===== src/rtl/key_sw_filter.sv =====
// Debounce and edge/auto-repeat pulse generator for N key/switch inputs.
// A shared prescaler tick paces sampling; each channel filters, detects edges and repeats on its own.
module key_sw_filter #(
  parameter int N          = 12,
  parameter int DIV        = 1250000,
  parameter int STABLE     = 3,
  parameter int ACTIVE_LOW = 1,
  parameter int REP_DLY    = 20,
  parameter int REP_INT    = 4
) (
  input  logic         CLK,
  input  logic         RST,
  input  logic [N-1:0] IN,
  input  logic [1:0]   EDGE_SEL,
  input  logic [N-1:0] REP_EN,
  output logic [N-1:0] LEVEL,
  output logic [N-1:0] PULSE,
  output logic         TICK
);

  localparam int PW   = (DIV > 1) ? $clog2(DIV) : 1;
  localparam int SW   = $clog2(STABLE + 1);
  localparam int RMAX = (REP_DLY > REP_INT) ? REP_DLY : REP_INT;
  localparam int RW   = $clog2(RMAX + 1);

  localparam logic          IDLE_LVL  = (ACTIVE_LOW != 0);
  localparam logic [PW-1:0] DIV_M1    = PW'(DIV - 1);
  localparam logic [PW-1:0] DIV_M2    = PW'(DIV - 2);
  localparam logic [SW-1:0] STABLE_M1 = SW'(STABLE - 1);
  localparam logic [RW-1:0] DLY_C     = RW'(REP_DLY);
  localparam logic [RW-1:0] INT_C     = RW'(REP_INT);

  typedef enum logic [1:0] {R_IDLE, R_HOLD, R_RPT} rpt_t;

  logic [PW-1:0] presc_reg;
  logic          tick_reg;
  logic [N-1:0]  sync1_reg;
  logic [N-1:0]  sync2_reg;

  // TICK is registered one cycle early so it is high exactly while presc_reg == DIV-1.
  always_ff @(posedge CLK or negedge RST) begin
    if (!RST) begin
      presc_reg <= '0;
      tick_reg  <= 1'b0;
    end else begin
      presc_reg <= (presc_reg == DIV_M1) ? '0 : presc_reg + 1'b1;
      tick_reg  <= (presc_reg == DIV_M2);
    end
  end

  always_ff @(posedge CLK or negedge RST) begin
    if (!RST) begin
      sync1_reg <= {N{IDLE_LVL}};
      sync2_reg <= {N{IDLE_LVL}};
    end else begin
      sync1_reg <= IN;
      sync2_reg <= sync1_reg;
    end
  end

  assign TICK = tick_reg;

  for (genvar gi = 0; gi < N; gi++) begin : g_ch
    logic [SW-1:0] stab_reg;
    logic [RW-1:0] rcnt_reg;
    rpt_t          st_reg;
    logic          level_reg;
    logic          pulse_reg;
    logic          differ;
    logic          accept;
    logic          press_acc;
    logic          rel_acc;
    logic          edge_hit;
    logic [RW-1:0] rcnt_nx;

    assign differ    = sync2_reg[gi] ^ level_reg;
    assign accept    = tick_reg && differ && (stab_reg == STABLE_M1);
    assign press_acc = accept && (sync2_reg[gi] != IDLE_LVL);
    assign rel_acc   = accept && (sync2_reg[gi] == IDLE_LVL);
    assign edge_hit  = (press_acc && (EDGE_SEL == 2'b00)) ||
                       (rel_acc   && (EDGE_SEL == 2'b01)) ||
                       (accept    && (EDGE_SEL == 2'b10));
    assign rcnt_nx   = rcnt_reg + 1'b1;

    always_ff @(posedge CLK or negedge RST) begin
      if (!RST) begin
        stab_reg  <= '0;
        rcnt_reg  <= '0;
        st_reg    <= R_IDLE;
        level_reg <= IDLE_LVL;
        pulse_reg <= 1'b0;
      end else begin
        pulse_reg <= edge_hit;
        if (tick_reg) begin
          stab_reg <= (differ && !accept) ? stab_reg + 1'b1 : '0;
        end
        if (accept) begin
          level_reg <= sync2_reg[gi];
        end
        // A release always lands in IDLE, so its edge pulse can never meet a repeat pulse.
        case (st_reg)
          R_IDLE: begin
            if (press_acc && REP_EN[gi]) begin
              st_reg   <= R_HOLD;
              rcnt_reg <= '0;
            end
          end
          R_HOLD: begin
            if (rel_acc || !REP_EN[gi]) begin
              st_reg   <= R_IDLE;
              rcnt_reg <= '0;
            end else if (tick_reg) begin
              if (rcnt_nx == DLY_C) begin
                pulse_reg <= 1'b1;
                rcnt_reg  <= '0;
                st_reg    <= R_RPT;
              end else begin
                rcnt_reg <= rcnt_nx;
              end
            end
          end
          R_RPT: begin
            if (rel_acc || !REP_EN[gi]) begin
              st_reg   <= R_IDLE;
              rcnt_reg <= '0;
            end else if (tick_reg) begin
              if (rcnt_nx == INT_C) begin
                pulse_reg <= 1'b1;
                rcnt_reg  <= '0;
              end else begin
                rcnt_reg <= rcnt_nx;
              end
            end
          end
          default: begin
            st_reg   <= R_IDLE;
            rcnt_reg <= '0;
          end
        endcase
      end
    end

    assign LEVEL[gi] = level_reg;
    assign PULSE[gi] = pulse_reg;
  end

endmodule


===== config.mk =====
export PLATFORM = asap7
export DESIGN_NAME = key_sw_filter
export DESIGN_NICKNAME = d
export VERILOG_FILES = /design/src/rtl/key_sw_filter.sv
export SDC_FILE = /design/constraint.sdc
export NUM_CORES = 1
export LEC_CHECK = 0
export BUFFER_PORTS_ARGS = -buffer_cell BUFx2_ASAP7_75t_R
export CORE_MARGIN = 1
export CORE_UTILIZATION = 49
export CORNER = BC
export DETAILED_ROUTE_END_ITERATION = 6
export GPL_TIMING_DRIVEN = 0
export PLACE_DENSITY_LB_ADDON = 0.1
export SETUP_SLACK_MARGIN = 2.0
export SLEW_MARGIN = 20
export SYNTH_ARGS = -nofsm -noshare
export SYNTH_HDL_FRONTEND = slang
export SYNTH_SLANG_ARGS = --single-unit

===== constraint.sdc =====
# times in ps, capacitances in fF
create_clock -name CLK -period 395 [get_ports CLK]
set_input_delay 39.5 -clock CLK [delete_from_list [all_inputs] [get_ports CLK]]
set_output_delay 39.5 -clock CLK [all_outputs]
set_load 1 [all_outputs]

Word level (Yosys, flattened, before mapping)
Index checks and enable logic that the tools add are counted.
{"block": "word_totals", "ff_bits": 178, "word_cells": 707, "out_inout_bits": 25, "in_bits": 28}
{"block": "op_classes", "n_mux": 265, "bitwise_logic": 24, "n_addsub": 25, "eq_ne": 124, "reduce_logical": 205}
{"op": "5-bit two-way mux", "count": 84}
{"op": "5-bit one-hot mux with 3 select lines", "count": 12}
{"op": "2-bit two-way mux", "count": 72}
{"op": "1-bit logical AND", "count": 108}
{"op": "3-bit inequality test (second input constant)", "count": 36}
{"op": "1-bit two-way mux", "count": 72}
{"op": "2-bit one-hot mux with 3 select lines", "count": 12}
{"op": "5-bit by 1-bit adder with 5-bit output (second input constant)", "count": 12}
{"op": "5-bit by 3-bit equality test with 1-bit output (second input constant)", "count": 12}
{"op": "5-bit equality test (second input constant)", "count": 12}
{"op": "2-bit equality test (second input constant)", "count": 25}
{"op": "2-bit inequality test (second input constant)", "count": 24}
{"op": "4-bit AND reduction", "count": 12}
{"op": "21-bit equality test (second input constant)", "count": 2}
{"op": "1-bit logical OR", "count": 36}
{"op": "3-bit AND reduction", "count": 12}
{"op": "2-bit by 1-bit equality test with 1-bit output (second input constant)", "count": 13}
{"op": "2-bit logical NOT", "count": 13}
{"op": "2-bit by 1-bit adder with 2-bit output (second input constant)", "count": 12}
{"op": "1-bit logical NOT", "count": 24}
{"op": "1-bit one-hot mux with 2 select lines", "count": 12}
{"op": "21-bit by 1-bit adder with 21-bit output (second input constant)", "count": 1}
{"op": "21-bit two-way mux", "count": 1}
{"op": "1-bit NOT", "count": 12}
{"op": "1-bit bitwise XOR", "count": 12}

Logic depth before layout (Yosys ltp)
{"block": "depth", "ltp_word": 11, "mapped_depth": 6}

Worst setup path before layout
No wires, ideal clock.
{"block": "synth_timing", "path_kind": "reg2reg", "startpoint": "register presc_reg[0]", "endpoint": "register presc_reg[19]", "setup_time_ps": 14.7, "period_less_slack_ps": 235.5, "stages_incl_launch_ff": 6, "arrival_ps": 220.8, "slack_ps": 159.5, "t_required_ps": 380.3, "cell_sequence": "DFFASRHQNx1 -> OR4x1 -> OR4x2 -> OR3x2 -> OR4x1 -> XOR2x2"}
{"block": "synth_via", "elab_chain_len": 2}
{"item": "start: declaration", "line": "35", "rtl": "logic [PW-1:0] presc_reg;"}
{"item": "start signal: assignment", "line": "46", "rtl": "presc_reg <= (presc_reg == DIV_M1) ? '0 : presc_reg + 1'b1;"}
{"item": "21-bit by 1-bit adder with 21-bit output or 21-bit equality test (tied branches)", "line": "46"}
{"item": "21-bit two-way mux (*)", "line": "46"}
Mark *: on every way between the ends. The rest lies on a longest branch, timed or not.
A chain may end at the register's enable or synchronous reset.

Worst setup path in the final report
{"block": "layout_timing", "startpoint": "register tick_reg, in the netlist TICK", "endpoint": "output port TICK"}
{"item": "start: declaration", "line": "36", "rtl": "logic tick_reg;"}
{"item": "start signal: assignment", "line": "47", "rtl": "tick_reg <= (presc_reg == DIV_M2);"}
{"item": "end: declaration", "line": "18", "rtl": "output logic TICK"}
No word-level cell between the ends.

==> summary.txt <==
Run status
  – Status: complete, no violations

Global routing
  – Congestion Overflow GR: 0
  – Global-route wire length before repair: 4910 um
  – Largest net degree at the start of global routing: 70
  – Total GRT Usage: 0.0957
  – Vias in the first global route: 10,300

Hold path
  – Hold Crit Endpoint: sync1_reg[0]
  – Hold path cells: 4
  – Hold Path Origin: IN[0]
  – Hold Path Class: input port to register

STA
  – Worst Tran Pin Value: 112 ps
  – Post-route setup TNS: 0 ps
  – Hold WS: 4.50 ps
  – Slew headroom: 0.650
  – Final Setup Violations: 0
  – RSZ-0062 raised after global routing: no
  – Number of hold violations in the final report: 0
  – Worst setup skew after layout: 5.98 ps
  – F_max: 3240 MHz
  – Crit path time final: around 310 ps
  – Pins over their slew limit: 0
  – Final period utilization: 0.782

Pwr
  – Total power draw: about 1.1 mW
  – Worst vdd ir: around 0.003 V
  – PwrDens: between 5000 and 6000 nW/um^2
  – Leak pwr: roughly 95 nW

Detailed routing
  – Initial DRC count: around 340
  – Pre-antenna DRT Iters: 4
  – WL per Instance: 1.90 um
  – Via count: between 10,000 and 15,000
  – ANT nets after route: 0
  – DRT Wirelength: approximately 3000 um
  – Residual DRC: 0
  – Vias per Instance: 7.28

Critical path
  – CP Max Fanout: 10
  – Crit-path most repeated cell: BUFx2
  – Critical Path, Cell by Cell: BUFx2 > INVx1 > BUFx2 > BUFx2 > BUFx2
  – Worst path required time: approximately 360 ps
  – Crit-path slowest cell: DFFASRHQNx1
  – Capture point of the worst reg-to-reg path: g_ch[2].rcnt_reg[1]
  – Worst EP arrival: about 270 ps
  – CP endpoint kind: output port
  – Critical Path Start Type: register
  – Worst path max stage delay: 42 ps
  – Reg2reg setup slack: 137 ps
  – RR Startpoint: TICK
  – Worst setup path class: register to output port
  – Reg2reg path depth: 6

Layout
  – Storage element area: roughly 67 um^2
  – Nets: 1,471
  – Proportion of layout cells with a drive suffix above 1: 0.271
  – Final Non-Filler Cells: ~1,600
  – Multi-input logic area: about 80 um^2
  – FILL cells: around 1,700
  – Max reg flops: 60
  – Layout Area Growth over Synthesis: 15.7%
  – # diodes: 0
  – Most frequent cells in the layout: DFFASRHQNx1, TIEHIx1, INVx1
  – Post-layout util: 0.581

Floorplan
  – Ports: between 50 and 60
  – Die width: 19.9 um
  – Total core area: 313 um^2
  – Die area: just under 400 um^2
  – Cell row count: 65
  – Die span in y: 19.9 um
  – Initial Util: 0.502

Synthesis
  – Register area share after synthesis: 0.430
  – Mapped Area: 157 um^2
  – Most used DFF post-synth: DFFASRHQNx1
  – #FFs+latches synth: 178
  – Yosys warnings: 1
  – Mapped Cells: about 1,200
  – Synth async-reset ratio: 1.00
  – Netlist cell types: 36
  – Mean Syn Cell Area: ~0.14 um^2

Clock tree
  – # clock sinks: between 150 and 200
  – Worst-Skew Late Latency: around 67 ps
  – CTS Buf Count: 17
  – H-tree levels: 4
  – Clock Path Buffers: 2
  – CTS root buffer: BUFx4
  – Worst-path clk slew: between 15 and 20 ps
  – CTS tree: built
  – Post-CTS setup buffers: 0

Place
  – Port Buf Inserts: 50
  – GP Congestion: 0.555
  – DPL Wire Length: around 2100 um
  – DP Cell Count: 1,511

Job
  – Max-Cap Viols: 0
cells in the mapped netlist, types with 4 or more instances:
library cell  count  area, um^2
AND2x2           87        7.61
AND3x1           70        6.12
AND4x1           41        4.18
AND5x1           11        1.28
AO211x2           5        1.17
AO21x1           69        6.04
AO221x1          13        1.90
AO22x1           28        3.67
AO32x1           40        4.67
AOI21x1          10        1.17
AOI22x1           4       0.583
BUFx2            59        4.30
DFFASRHQNx1     178        67.5
INVx1           168        7.35
NAND2x1          62        5.42
NOR2x1           55        4.81
OA211x2           6       0.700
OA21x2           44        4.49
OAI21x1          20        2.33
OAI22x1           8        1.17
OR2x2            14        1.22
OR3x1            50        4.37
OR4x1            33        3.37
OR5x1            19        2.22
XNOR2x2          19        3.05
XOR2x2           27        4.33
kinds of logic after synthesis:
group / count (synthesis) / share of synthesized area
buf+inv: 227 / 0.0742
other cells: 1 / 0.000279
xor+xnor: 46 / 0.0470
compound gates: 254 / 0.186
flops: 178 / 0.430
simple gates: 446 / 0.262
per-stage QoR:
step / cell area, um^2 / setup slack (ps)
finish: 182 / 86.3
global route: 182 / 78.2
CTS: 182 / 90.0
detailed placement: 173 / 147
global placement: 172 / 11.0
floorplan: 165 / 160
power breakdown:
group / switching (mW) / internal [mW] / total, mW
combinational: 0.0570 / 0.0282 / 0.0853
clock: 0.284 / 0.294 / 0.578
sequential: 0.00421 / 0.398 / 0.403
total: 0.345 / 0.721 / 1.07
timing repair:
action                                 in CTS  in global routing
resized for setup                           0                  0
endpoints found under the hold margin      60                  0
setup endpoints to repair                   0                  0
hold buffers                               43                  0
how the worst max path moves through the flow:
stage / from / to / slack, ps / depth (start not counted)
after global routing: TICK / TICK / 78 / 5
after detailed placement: TICK / g_ch[2].rcnt_reg[1] / 147 / 6
after global placement: RST / sync2_reg[8] / 11 / 1
after floorplan: presc_reg[0] / presc_reg[19] / 160 / 5
after CTS: TICK / TICK / 90 / 5
final: TICK / TICK / 86 / 5
layout make-up:
type                    instances  area share
multi-input cells             746       0.428
plain buffers                  59      0.0237
clock inverters                12      0.0100
well taps                     130      0.0209
tie cells                     178      0.0429
flip-flops and latches        178       0.372
inverters                     168      0.0405
repair buffers                 95      0.0411
clock buffers                  20      0.0212
critical path: cells and delay by family, from the launching register on:
kind	cells	cell delay, ps
flops	1	42
buf+inv	5	154
routing by layer:
layer,track usage,vias to the layer above,routed length [um]
M3,0.190,564,1490
M1,-,4431,-
M4,0.0251,55,245
M2,0.236,6493,1230
M6,0,0,0
M7,0,-,0
M5,0.0175,0,50
Power figures use the tool's default switching activity.
